==> src/rtl/decode_sequencer.sv <==
// Top-level phase controller for the image decompressor: launches milestone 2 then
// milestone 1, owns the shared SRAM bus, and reports done/error/cycle count.
module decode_sequencer #(
    parameter logic [23:0] TIMEOUT_CYCLES = 24'd4000000,
    parameter bit          ENABLE_M2      = 1'b1,
    parameter int unsigned GUARD_CYCLES   = 2
) (
    input  logic        Clock,
    input  logic        resetn,
    input  logic        start,
    input  logic        abort,
    output logic        m1_start,
    input  logic        m1_end,
    input  logic [17:0] m1_SRAM_address,
    input  logic [15:0] m1_SRAM_write_data,
    input  logic        m1_SRAM_we_n,
    output logic        m2_start,
    input  logic        m2_end,
    input  logic [17:0] m2_SRAM_address,
    input  logic [15:0] m2_SRAM_write_data,
    input  logic        m2_SRAM_we_n,
    output logic [17:0] SRAM_address,
    output logic [15:0] SRAM_write_data,
    output logic        SRAM_we_n,
    output logic        busy,
    output logic        done,
    output logic        error,
    output logic        error_phase,
    output logic [31:0] cycle_count
);

    localparam int GW = (GUARD_CYCLES > 0) ? $clog2(GUARD_CYCLES + 1) : 1;

    typedef enum logic [2:0] {
        S_IDLE,
        S_M2_START,
        S_M2_RUN,
        S_M1_START,
        S_M1_RUN,
        S_DONE,
        S_ERROR
    } state_t;

    state_t        state_q, state_d;
    logic [23:0]   timer_q, timer_d;
    logic [GW-1:0] guard_q, guard_d;
    logic          err_ph_q, err_ph_d;
    logic [31:0]   count_q, count_d;

    logic run, guard_ok, end_in, end_ok, tmo;

    always_ff @(posedge Clock or negedge resetn) begin
        if (!resetn) begin
            state_q  <= S_IDLE;
            timer_q  <= '0;
            guard_q  <= '0;
            err_ph_q <= 1'b0;
            count_q  <= '0;
        end else begin
            state_q  <= state_d;
            timer_q  <= timer_d;
            guard_q  <= guard_d;
            err_ph_q <= err_ph_d;
            count_q  <= count_d;
        end
    end

    // Guard masks an end level still high from the previous run.
    assign run      = (state_q == S_M2_RUN) || (state_q == S_M1_RUN);
    assign guard_ok = 32'(guard_q) >= GUARD_CYCLES;
    assign end_in   = (state_q == S_M2_RUN) ? m2_end : m1_end;
    assign end_ok   = run && guard_ok && end_in;
    assign tmo      = run && (timer_q == TIMEOUT_CYCLES - 24'd1);

    always_comb begin
        state_d  = state_q;
        timer_d  = timer_q;
        guard_d  = guard_q;
        err_ph_d = err_ph_q;
        count_d  = count_q;

        if (busy && count_q != 32'hFFFF_FFFF)
            count_d = count_q + 32'd1;

        case (state_q)
            S_IDLE, S_DONE, S_ERROR: begin
                if (start) begin
                    state_d = ENABLE_M2 ? S_M2_START : S_M1_START;
                    count_d = '0;
                end
            end
            S_M2_START, S_M1_START: begin
                state_d = (state_q == S_M2_START) ? S_M2_RUN : S_M1_RUN;
                timer_d = '0;
                guard_d = '0;
            end
            S_M2_RUN, S_M1_RUN: begin
                timer_d = timer_q + 24'd1;
                if (!guard_ok)
                    guard_d = guard_q + GW'(1);
                if (end_ok) begin
                    state_d = (state_q == S_M2_RUN) ? S_M1_START : S_DONE;
                end else if (tmo) begin
                    state_d  = S_ERROR;
                    err_ph_d = (state_q == S_M1_RUN);
                end
            end
            default: state_d = S_IDLE;
        endcase

        // Abort wins over start, end and timeout; the count freezes where it stood.
        if (abort && state_q != S_IDLE) begin
            state_d = S_IDLE;
            count_d = count_q;
        end
    end

    assign m2_start    = (state_q == S_M2_START);
    assign m1_start    = (state_q == S_M1_START);
    assign busy        = (state_q == S_M2_START) || (state_q == S_M2_RUN) ||
                         (state_q == S_M1_START) || (state_q == S_M1_RUN);
    assign done        = (state_q == S_DONE);
    assign error       = (state_q == S_ERROR);
    assign error_phase = err_ph_q;
    assign cycle_count = count_q;

    // Bus is decoded from the registered state so reset releases it immediately.
    always_comb begin
        SRAM_address    = '0;
        SRAM_write_data = '0;
        SRAM_we_n       = 1'b1;
        case (state_q)
            S_M2_START, S_M2_RUN: begin
                SRAM_address    = m2_SRAM_address;
                SRAM_write_data = m2_SRAM_write_data;
                SRAM_we_n       = m2_SRAM_we_n;
            end
            S_M1_START, S_M1_RUN: begin
                SRAM_address    = m1_SRAM_address;
                SRAM_write_data = m1_SRAM_write_data;
                SRAM_we_n       = m1_SRAM_we_n;
            end
            default: ;
        endcase
    end

endmodule

==> config.mk <==
export PLATFORM = ihp-sg13g2
export DESIGN_NAME = decode_sequencer
export DESIGN_NICKNAME = d
export VERILOG_FILES = /design/src/rtl/decode_sequencer.sv
export SDC_FILE = /design/constraint.sdc
export NUM_CORES = 1
export LEC_CHECK = 0
export BUFFER_PORTS_ARGS = -buffer_cell sg13g2_buf_2
export CORE_UTILIZATION = 29
export CTS_BUF_LIST = sg13g2_buf_4 sg13g2_buf_8
export CTS_CLUSTER_SIZE = 4
export DETAILED_ROUTE_END_ITERATION = 12
export PLACE_DENSITY = 0.57
export SLEW_MARGIN = 5
export SYNTH_ARGS = -nofsm -noshare
export SYNTH_HDL_FRONTEND = slang
export SYNTH_SLANG_ARGS = --single-unit
==> constraint.sdc <==
create_clock -name Clock -period 2.22 [get_ports Clock]
set_clock_uncertainty 0.1 [all_clocks]
set_input_delay 0.333 -clock Clock [delete_from_list [all_inputs] [get_ports Clock]]
set_output_delay 0.333 -clock Clock [all_outputs]
set_load 0.02 [all_outputs]
# Yosys cells after proc, flatten, opt, wreduce, memory -nomap -nowiden
# Cells that the tools add are included.
[word_totals]
word_cells = 58
mem_bits_ro = 0
output_inout_bits = 73
n_memories = 0
ff_bits = 62
ramBits = 0
latch_bits = 0
[classes]
n_shift = 0
addsub = 3
mux = 17
n_bitwise = 1
eq_ne = 11
reduce_logical = 20
magnitude_cmp = 1
n_mul = 0
div = 0
[op_table]
columns = ["op", "n"]
rows = [
  ["2-to-1 mux 32 bit", 3],
  ["case mux 24 bit (2 select lines)", 1],
  ["case mux 18 bit (2 select lines)", 1],
  ["adder 32 x 1 -> 32 bit (second input constant)", 1],
  ["inequality test 32 bit (second input constant)", 1],
  ["case mux 16 bit (2 select lines)", 1],
  ["adder 24 x 1 -> 24 bit (second input constant)", 1],
  ["== test 24 x 22 -> 1 bit (second input constant)", 1],
  ["2-to-1 mux 3 bit", 6],
  ["== test 3 bit (second input constant)", 3],
  ["case mux 3 bit (3 select lines)", 1],
  ["OR reduction 2 bit", 4],
  ["== test 3 x 2 -> 1 bit (second input constant)", 2],
  ["logical AND 1 bit", 5],
  ["logical OR 1 bit", 4],
  ["inequality test 4 bit (second input constant)", 1],
  ["case mux 2 bit (2 select lines)", 1],
  ["AND reduction 2 bit", 2],
  ["== test 3 x 1 -> 1 bit (second input constant)", 1],
  ["zero test 3 bit", 1],
  ["inequality test 3 bit (second input constant)", 1],
  ["AND reduction 3 bit", 1],
  ["nonzero test 3 bit", 1],
  ["OR reduction 3 bit", 1],
  ["other kinds (8)", 8],
]

# Logic depth before layout (Yosys ltp)
# Gate-level depths: netlist (run 1).
[depth]
word_depth = 8
depth_mapped = 9
mapped_depth_nobuf = 5

# Worst setup path after synthesis (run 1)
# No wires, ideal clock.
[synth_path]
path_kind = "reg2out"
startpoint = "register state_q[2]"
endpoint = "output SRAM_address[0]"
arrival_time_ns = 1.163
path_slack_ns = 0.624
n_path_buf = 4
stages_incl_launch_ff = 10
required_time_ns = 1.787
cell_sequence = "dfrbpq_1 > buf_1 > nor2b_1 > buf_1 > and2_1 > nand2b_1 > buf_1 > buf_1 > a22oi_1 > inv_1"
[synth_between]
elab_chain_len = 3
word_cells_on_any_way = 7
classes_between = "eq/ne: 4; mux: 1; reduce/logical: 2"
[synth_lines]
columns = ["element", "line", "source"]
rows = [
  ["from (decl)", "44", "state_t state_q, state_d;"],
  ["from (signal assigned)", "60", "state_q <= state_d;"],
  ["== test 3 x 2 -> 1 bit", "n/a", ""],
  ["net m1_start", "12", "output logic m1_start,"],
  ["OR reduction 2 bit", "132", "case (state_q)"],
  ["case mux 18 bit (2 select lines)", "132", ""],
  ["to (decl)", "22", "output logic [17:0] SRAM_address,"],
]
# The timed path passes the listed nets, and every way through them passes these cells.

# Worst setup path in the final report (run 1)
[layout_path]
startpoint = "register state_q[0]"
endpoint = "output SRAM_address[0]"
[layout_between]
elab_chain_len = 3
word_cells_on_any_way = 7
classes_between = "eq/ne: 4; mux: 1; reduce/logical: 2"
[layout_lines]
columns = ["element", "line"]
rows = [
  ["== test 3 x 2 -> 1 bit, or another cell as far along", "132"],
  ["OR reduction 2 bit", "132"],
  ["case mux 18 bit (2 select lines) (*)", "132"],
]
# Mark *: on every way between the ends. The rest lies on a longest branch, timed or not.

==> results.ini, run 1 <==
[status]
status = complete, but fails checks
violations = max-fanout violations

[drt]
vias = 4277
detail_route.iter0.violations = 188
viasPerCell = 6.08
routed_wl_um = 19100
antenna_left = 0
drc = 0
first_pass_iters = 6
post_drt_wl_per_cell_um = 27.1

[global_route]
grt-ovfl-total = 0
grtUsagemetal3 = 0.102
grt_util_metal4 = 0.000806
antenna_found_initial = 0
grt.total_usage = 0.0660
use_metal2 = 0.169
grt.busiest_layer = Metal2
grt_pass1_vias = 4372
grt_pass1_wl_um = 29500
grt_max_degree = 17

[die]
fp-row-count = 42
chipWidth_um = 196
die_area_um2 = 38500
start_util = 0.295
nWellTaps = 0
io_pins = 149
die_h_um = 196
core_area_um2 = 25500

[clocking]
cts_setup_buffers = 0
cts-root-buf = buf_8
cts_sinks = 62
ctsHoldBuffers = 0
cts_tree = done
cts_buffer_depth = 2
cts_made_buffers = 17
clkLatencyLatePin_ns = 0.22
cts_max_level = 4
cts.clk_slew.worst_paths_ns = 0.03

[finish]
area_growth_syn_to_layout_pct = 23.1
diodes = 0
post-route-util = 0.364
fillerInstances = 1705
final_nets = 780
drive_gt1_frac = 0.244

[sta]
slew_headroom = 0.842
setup_tns_ns = 0
finalSetupViolCount = 0
rsz0062_at_grt = false
fin_crit_sh = 0.916
fmax_mhz = 492
layout_min_cycle_time_ns = 2.03
finalMaxSlewViolations = 0
worstMarginPinSlew_ns = 0.396
drv_fanout = 1
hold_violations = 0

[logic_synthesis]
ys_warn_count = 1
syn_area_um2 = 7540
synth_common_cells = 67 x nor2_1, 65 x inv_1, 62 x dfrbpq_1
yosysMostFrequentCell = nor2_1
ys.flop_type = dfrbpq_1
yosysSeqAreaShare = 0.403
synthTopCellsByArea = dfrbpq_1 40%, nor2_1 6.5%, a22oi_1 6.0%
synth-seq-cells = 62
synth_top_area_share = 0.403
syn_nets = 612
yosys.cell_types.count = 29
syn_avg_cell_area_um2 = 14.1
synthCells = 536
yosysTopAreaCell = dfrbpq_1

[flow_run]
max_cap_viol_count = 0

[placed_design]
io_buffers = 148
dp_hpwl_um = 15700
gp_congestion = 0.548

[worst_setup_path]
start_kind = flop
reg2reg_slack_ns = 0.44
worst-path-buf-inv = 6
crit_top_cell = buf_1
cp.required_ns = 1.79
cp-end-kind = output port
crit_chain = buf_1 > inv_1 > nand2_1 > a21oi_2 > buf_1 > buf_1 > a22oi_1 > inv_1 > buf_2
critPathTopFamily = buffers and inverters
cp_max_fo = 8
crit_path_top_delay_cell = dfrbpq_1
slowest_delay_ns = 0.21
crit_type = reg -> out
cp.arrival_ns = 1.60

[hold_path]
hold_class = reg -> reg

[power_and_ir_drop]
ir_drop_mv = 5.05
finalPower_w = 0.00417
p_leak_nw = 1050
cellPowerDensity_nw_per_um2 = 449

==> worst paths after layout <==
| kind | start | to | cells past startpoint |
|---|---|---|---|
| setup / recovery | state_q[0] | SRAM_address[0] | 9 |
| hold / removal | cycle_count[31] | cycle_count[31] | 2 |
| setup reg to reg | state_q[2] | cycle_count[26] | 6 |
| hold reg to reg | cycle_count[31] | cycle_count[31] | 2 |
| max in group asynchronous | resetn | cycle_count[30] | 3 |
| min in group asynchronous | resetn | cycle_count[18] | 1 |
==> where the power goes <==
| group | internal, W | switching [W] |
|---|---|---|
| Clock | 0.000558 | 0.000319 |
| Combinational | 0.000585 | 0.00101 |
| Sequential | 0.00163 | 0.0000653 |
==> cell usage in the layout, fill, tap and decap left out <==
cell type / n
or4_1: 2
nor2b_1: 11
buf_2: 150
and4_1: 7
and2_1: 18
xor2_1: 14
nand2b_1: 5
a22oi_1: 42
nor4_2: 4
nand2_1: 23
buf_1: 40
or2_1: 9
nand3b_1: 8
mux2_1: 19
and3_1: 4
or3_1: 5
a221oi_1: 7
a21oi_2: 1
nor2_1: 67
o21ai_1: 19
nor4_1: 12
nand4_1: 27
dfrbpq_1: 62
a21oi_1: 18
xnor2_1: 8
buf_8: 17
nor3_1: 14
a21o_1: 2
inv_1: 67
nand3_1: 22
==> worst register-to-register path, stage by stage (launching register included) <==
cell and delay (ns):
dfrbpq_1 0.19, buf_1 0.14, or3_1 0.19, nand3_1 0.32, nor4_2 0.36, nand4_1 0.19
a221oi_1 0.14
==> routing by layer <==
layer   share of wire  wire (um)
Metal2           0.56      10700
Metal3           0.43       8110
Metal4          0.014        268
Metal5        0.00010          2
==> through the flow <==
step | cell area (um2) | setup slack [ns] | std cells | hold WS, ns
6_report | 9280 | 0.187 | 704 | 0.215
5_1_grt | 9280 | 0.0254 | 704 | 0.227
4_1_cts | 9280 | 0.115 | 704 | 0.215
3_5_place_dp | 8860 | 0.376 | 685 | 0.207
3_3_place_gp | 8860 | 0.438 | 685 | 0.203
2_1_floorplan | 7540 | 0.624 | 536 | 0.197
==> sequential cells by signal (all words and copies together), names as in the netlist <==
name         flops
cycle_count     32
error_phase      1
guard_q          2
state_q          3
timer_q         24
==> timing repair <==
item	CTS	global route
resized for setup	0	1
hold endpoints to repair	0	0
setup endpoints to repair	0	8
==> final cells by class <==
| class | count | area [um2] | share of cell area |
|---|---|---|---|
| timing repair buffer | 190 | 1650 | 0.178 |
| clock buffer | 17 | 401 | 0.0432 |
| clock inverter | 2 | 10.9 | 0.00117 |
| inverter | 65 | 354 | 0.0381 |
| multi-input combinational | 368 | 3830 | 0.412 |
| sequential | 62 | 3040 | 0.327 |
==> kinds of logic (layout without fill, tap and decap cells) <==
group | after synthesis | after routing | synth area share
muxes | 19 | 19 | 0.0457
DFF | 62 | 62 | 0.403
xor gates and xnor gates | 22 | 22 | 0.0424
AOI/OAI and AO/OA | 89 | 89 | 0.123
buffers and inverters | 106 | 274 | 0.0903
and+or+nand+nor | 238 | 238 | 0.296
Note: power is estimated with default switching activity, not from simulation.
==> run 2, diff against run 1 <==
--- a/config.mk
+++ b/config.mk
@@ -10,6 +10,7 @@
 export CTS_BUF_LIST = sg13g2_buf_4 sg13g2_buf_8
 export CTS_CLUSTER_SIZE = 4
 export DETAILED_ROUTE_END_ITERATION = 12
+export MAX_ROUTING_LAYER = Metal4
 export PLACE_DENSITY = 0.57
 export SLEW_MARGIN = 5
 export SYNTH_ARGS = -nofsm -noshare
==> results.ini, run 2 (same netlist as run 1, synthesis figures left out) <==
[finish]
instances_no_fill = 704
seqCellArea_um2 = 3040
mostFrequentLayoutCells = 150 x buf_2, 67 x inv_1, 67 x nor2_1
fillerInstances = 1705
layout_commonest_cell = buf_2
post-route-util = 0.364
largest_reg_flops = 32
multiInputGateArea_um2 = 3830
diodes = 0
drive_gt1_frac = 0.244
final_nets = 780
fin_area_um2 = 9280
area_growth_syn_to_layout_pct = 23.1

[worst_setup_path]
cp.arrival_ns = 1.60
cp_max_fo = 8
cp-end-kind = output port
crit_path_top_delay_cell = dfrbpq_1
cp.required_ns = 1.79
crit_type = reg -> out
start_kind = flop
crit_top_cell = buf_1
cp-startpoint = state_q[0]
r2r-start = state_q[2]
crit_chain = buf_1 > nor2b_1 > and2_1 > nand2b_1 > buf_1 > buf_1 > a22oi_1 > inv_1 > buf_2
slowest_delay_ns = 0.23

[placed_design]
placed_cells = 685
gp_congestion = 0.693
io_buffers = 148
place_area_um2 = 8860
dp_hpwl_um = 15700

[hold_path]
hold_class = reg -> reg
hp-start = cycle_count[31]

[die]
core_area_um2 = 25500
start_util = 0.295
io_pins = 149
chipWidth_um = 196
nWellTaps = 0
die_h_um = 196
die_area_um2 = 38500
fp-row-count = 42

[drt]
first_pass_iters = 4
viasPerCell = 6.05
detail_route.iter0.violations = 189
antenna_left = 0
routed_wl_um = 19000
vias = 4258
drc = 0
post_drt_wl_per_cell_um = 27.0

[global_route]
grt_pass1_vias = 4402
grt_max_degree = 17
grt-ovfl-total = 0
use_metal2 = 0.169
grtUsagemetal3 = 0.102
antenna_found_initial = 0
grt.total_usage = 0.0914
grt.busiest_layer = Metal2
grt_pass1_wl_um = 29600
grt_util_metal4 = 0.000806

[sta]
finalMaxSlewViolations = 0
rsz0062_at_grt = false
fin_crit_sh = 0.916
finalSetupViolCount = 0
hold_violations = 0
fmax_mhz = 492
whs_ns = 0.215
setup_tns_ns = 0
drv_fanout = 1
worstMarginPinSlew_ns = 0.408
slew_headroom = 0.837
layout_min_cycle_time_ns = 2.03

[clocking]
cts_tree = done
cts_setup_buffers = 0
cts_sinks = 62
ctsHoldBuffers = 0
cts-root-buf = buf_8
clkLatencyLatePin_ns = 0.23
cts.clk_slew.worst_paths_ns = 0.03
cts_buffer_depth = 2
cts_made_buffers = 17
cts_max_level = 4

[status]
violations = max-fanout violations
status = complete, but fails checks

[power_and_ir_drop]
p_leak_nw = 1050
ir_drop_mv = 5.04
cellPowerDensity_nw_per_um2 = 450

[flow_run]
max_cap_viol_count = 0

run 2: cell counts in the layout (fill, tap and decap cells not counted):
No cell type changed its count.
run 2: layout make-up:
class | count | area share
clock buffers | 17 | 0.0432
clock inverters | 2 | 0.00117
inverters | 65 | 0.0381
multi-input cells | 368 | 0.412
flip-flops and latches | 62 | 0.327
repair buffers | 190 | 0.178
run 2: path summary, 6_finish.rpt:
kind / to / slack, ns / cells past startpoint
setup / recovery: SRAM_write_data[7] / 0.19 / 9
hold / removal: cycle_count[31] / 0.22 / 2
setup reg to reg: cycle_count[26] / 0.42 / 6
hold reg to reg: cycle_count[31] / 0.22 / 2
max in group asynchronous: cycle_count[30] / 1.20 / 3
min in group asynchronous: cycle_count[18] / 0.27 / 1
run 2: timing repair:
item / in CTS / in global routing
hold endpoints to repair: 0 / 0
resized for setup: 0 / 1
endpoints found under the setup margin: 0 / 8
run 2: where the power goes:
| part | internal [W] | total, W | switching, W |
|---|---|---|---|
| Clock | 0.000558 | 0.000878 | 0.000319 |
| Sequential | 0.00163 | 0.00170 | 0.0000653 |
| Combinational | 0.000585 | 0.00160 | 0.00101 |
| Total | 0.00277 | 0.00417 | 0.00140 |
run 2: critical path, delay by kind of cell (launching register included):
family	cells	cell delay, ns
buffers and inverters	5	0.67
and+or+nand+nor	3	0.37
DFF	1	0.23
AOI/OAI and AO/OA	1	0.11
run 2: per-layer routing:
metal / wire, um / vias to the layer above
Metal2: 10700 / 1938
Metal1: - / 2244
Metal4: 270 / 0
Metal5: 0 / -
Metal3: 8100 / 76
run 2: through the flow:
stage	worst slack (ns)	power [W]
after floorplan	0.624	0.00272
after global placement	0.438	0.00326
after detailed placement	0.376	0.00330
after CTS	0.115	0.00419
after global routing	0.0257	0.00440
final	0.187	0.00417
==> run 3, diff against run 2 <==
--- a/config.mk
+++ b/config.mk
@@ -6,12 +6,13 @@
 export NUM_CORES = 1
 export LEC_CHECK = 0
 export BUFFER_PORTS_ARGS = -buffer_cell sg13g2_buf_2
-export CORE_UTILIZATION = 29
+export CORE_UTILIZATION = 40
 export CTS_BUF_LIST = sg13g2_buf_4 sg13g2_buf_8
 export CTS_CLUSTER_SIZE = 4
 export DETAILED_ROUTE_END_ITERATION = 12
 export MAX_ROUTING_LAYER = Metal4
-export PLACE_DENSITY = 0.57
+export PLACE_DENSITY = 0.72
+export RECOVER_POWER = 50
 export SLEW_MARGIN = 5
 export SYNTH_ARGS = -nofsm -noshare
 export SYNTH_HDL_FRONTEND = slang
==> results.ini, run 3 (same netlist as run 1, synthesis figures left out) <==
[die]
nWellTaps = 0
fp-row-count = 35
die_h_um = 172
chipWidth_um = 172
start_util = 0.417
core_area_um2 = 18100
io_pins = 149
die_area_um2 = 29700

[finish]
diodes = 0
post-route-util = 0.511
fillerInstances = 1064
drive_gt1_frac = 0.195
area_growth_syn_to_layout_pct = 22.6
largest_reg_flops = 32
mostFrequentLayoutCells = 116 x buf_2, 79 x buf_1, 67 x inv_1, 67 x nor2_1, 62 x dfrbpq_1
layout_commonest_cell = buf_2
final_nets = 785

[global_route]
antenna_found_initial = 0
grt-ovfl-total = 0
grt.total_usage = 0.117
grt_max_degree = 17
grt_pass1_wl_um = 28900
grt_pass1_vias = 4429

[sta]
layout_min_cycle_time_ns = 2.05
worstMarginPinSlew_ns = 0.410
slew_headroom = 0.837
hold_violations = 0
drv_fanout = 1
finalSetupViolCount = 0
fmax_mhz = 488
fin_crit_sh = 0.923
finalMaxSlewViolations = 0
setup_tns_ns = 0
rsz0062_at_grt = false

[worst_setup_path]
start_kind = flop
r2r-start = state_q[1]
crit_chain = buf_2 > nor2b_1 > and2_1 > nand2b_2 > buf_1 > buf_1 > a22oi_1 > inv_1 > buf_2
slowest_delay_ns = 0.25
cp-startpoint = state_q[0]
crit_type = reg -> out
worst-path-buf-inv = 5
reg2reg_slack_ns = 0.41
r2r-end = cycle_count[28]
cp.required_ns = 1.79
worstRegToRegCells = 8
crit_path_top_delay_cell = dfrbpq_1
cp-end-kind = output port
critPathTopFamily = buffers and inverters
cp.arrival_ns = 1.62
cp_max_fo = 8

[clocking]
cts-root-buf = buf_4
ctsHoldBuffers = 0
cts_max_level = 4
cts_tree = done
clkLatencyLatePin_ns = 0.33
cts_buffer_depth = 2
cts_made_buffers = 17
cts_setup_buffers = 0
cts_resized = 0
cts.clk_slew.worst_paths_ns = 0.03
cts_sinks = 62

[power_and_ir_drop]
clkPwrFrac = 0.206
p_leak_nw = 598
pwr-share-seq = 0.410
p_int_w = 0.00276
p_comb_frac = 0.384
ir_drop_mv = 9.44
p_sw_w = 0.00139
swShare = 0.334
cellPowerDensity_nw_per_um2 = 449

[drt]
drc = 0
antenna_left = 0
routed_wl_um = 18300
first_pass_iters = 4
vias = 4431
post_drt_wl_per_cell_um = 25.8
viasPerCell = 6.25
detail_route.iter0.violations = 300

[hold_path]
hold_depth = 2
worstHoldEndpoint = state_q[0]
hp-start = abort
hold_class = in -> reg

[placed_design]
gp_congestion = 0.643
dp_hpwl_um = 15100
io_buffers = 148

[status]
status = complete, but fails checks
violations = max-fanout violations

[flow_run]
max_cap_viol_count = 0

run 3: final cells by class:
| class | count | area [um2] | area share |
|---|---|---|---|
| multi-input combinational | 368 | 3830 | 0.414 |
| sequential | 62 | 3040 | 0.328 |
| timing repair buffer | 195 | 1630 | 0.176 |
| clock buffer | 17 | 392 | 0.0424 |
| inverter | 65 | 354 | 0.0383 |
| clock inverter | 2 | 10.9 | 0.00118 |
run 3: through the flow:
| stage | area [um2] | setup slack, ns | std cells | hold WS, ns | total power, W |
|---|---|---|---|---|---|
| after CTS | 9300 | 0.0721 | 709 | 0.0984 | 0.00416 |
| after floorplan | 7540 | 0.624 | 536 | 0.197 | 0.00272 |
| after global placement | 8900 | 0.471 | 690 | 0.194 | 0.00325 |
| after detailed placement | 8900 | 0.432 | 690 | 0.210 | 0.00330 |
| final | 9250 | 0.171 | 709 | 0.117 | 0.00415 |
| after global routing | 9250 | 0.0228 | 709 | 0.103 | 0.00439 |
run 3: power groups by stage:
stage	combinational (W)	sequential (W)	clock (W)
3_5_place_dp	0.00158	0.00172	0
2_1_floorplan	0.00103	0.00169	0
4_1_cts	0.00159	0.00170	0.000873
3_3_place_gp	0.00154	0.00171	0
5_1_grt	0.00176	0.00171	0.000923
6_report	0.00159	0.00170	0.000855
run 3: worst max-delay path by stage:
stage / depth (start not counted) / end
3_5_place_dp: 9 / SRAM_write_data[12]
5_1_grt: 8 / SRAM_address[7]
2_1_floorplan: 9 / SRAM_address[0]
6_report: 9 / SRAM_address[6]
4_1_cts: 9 / SRAM_write_data[12]
3_3_place_gp: 8 / cycle_count[28]
run 3: layer usage:
layer | wire (um) | vias up | track usage
Metal1 | - | 2250 | -
Metal2 | 10500 | 2052 | 0.232
Metal3 | 7090 | 129 | 0.118
Metal4 | 705 | 0 | 0
Metal5 | 0 | - | -
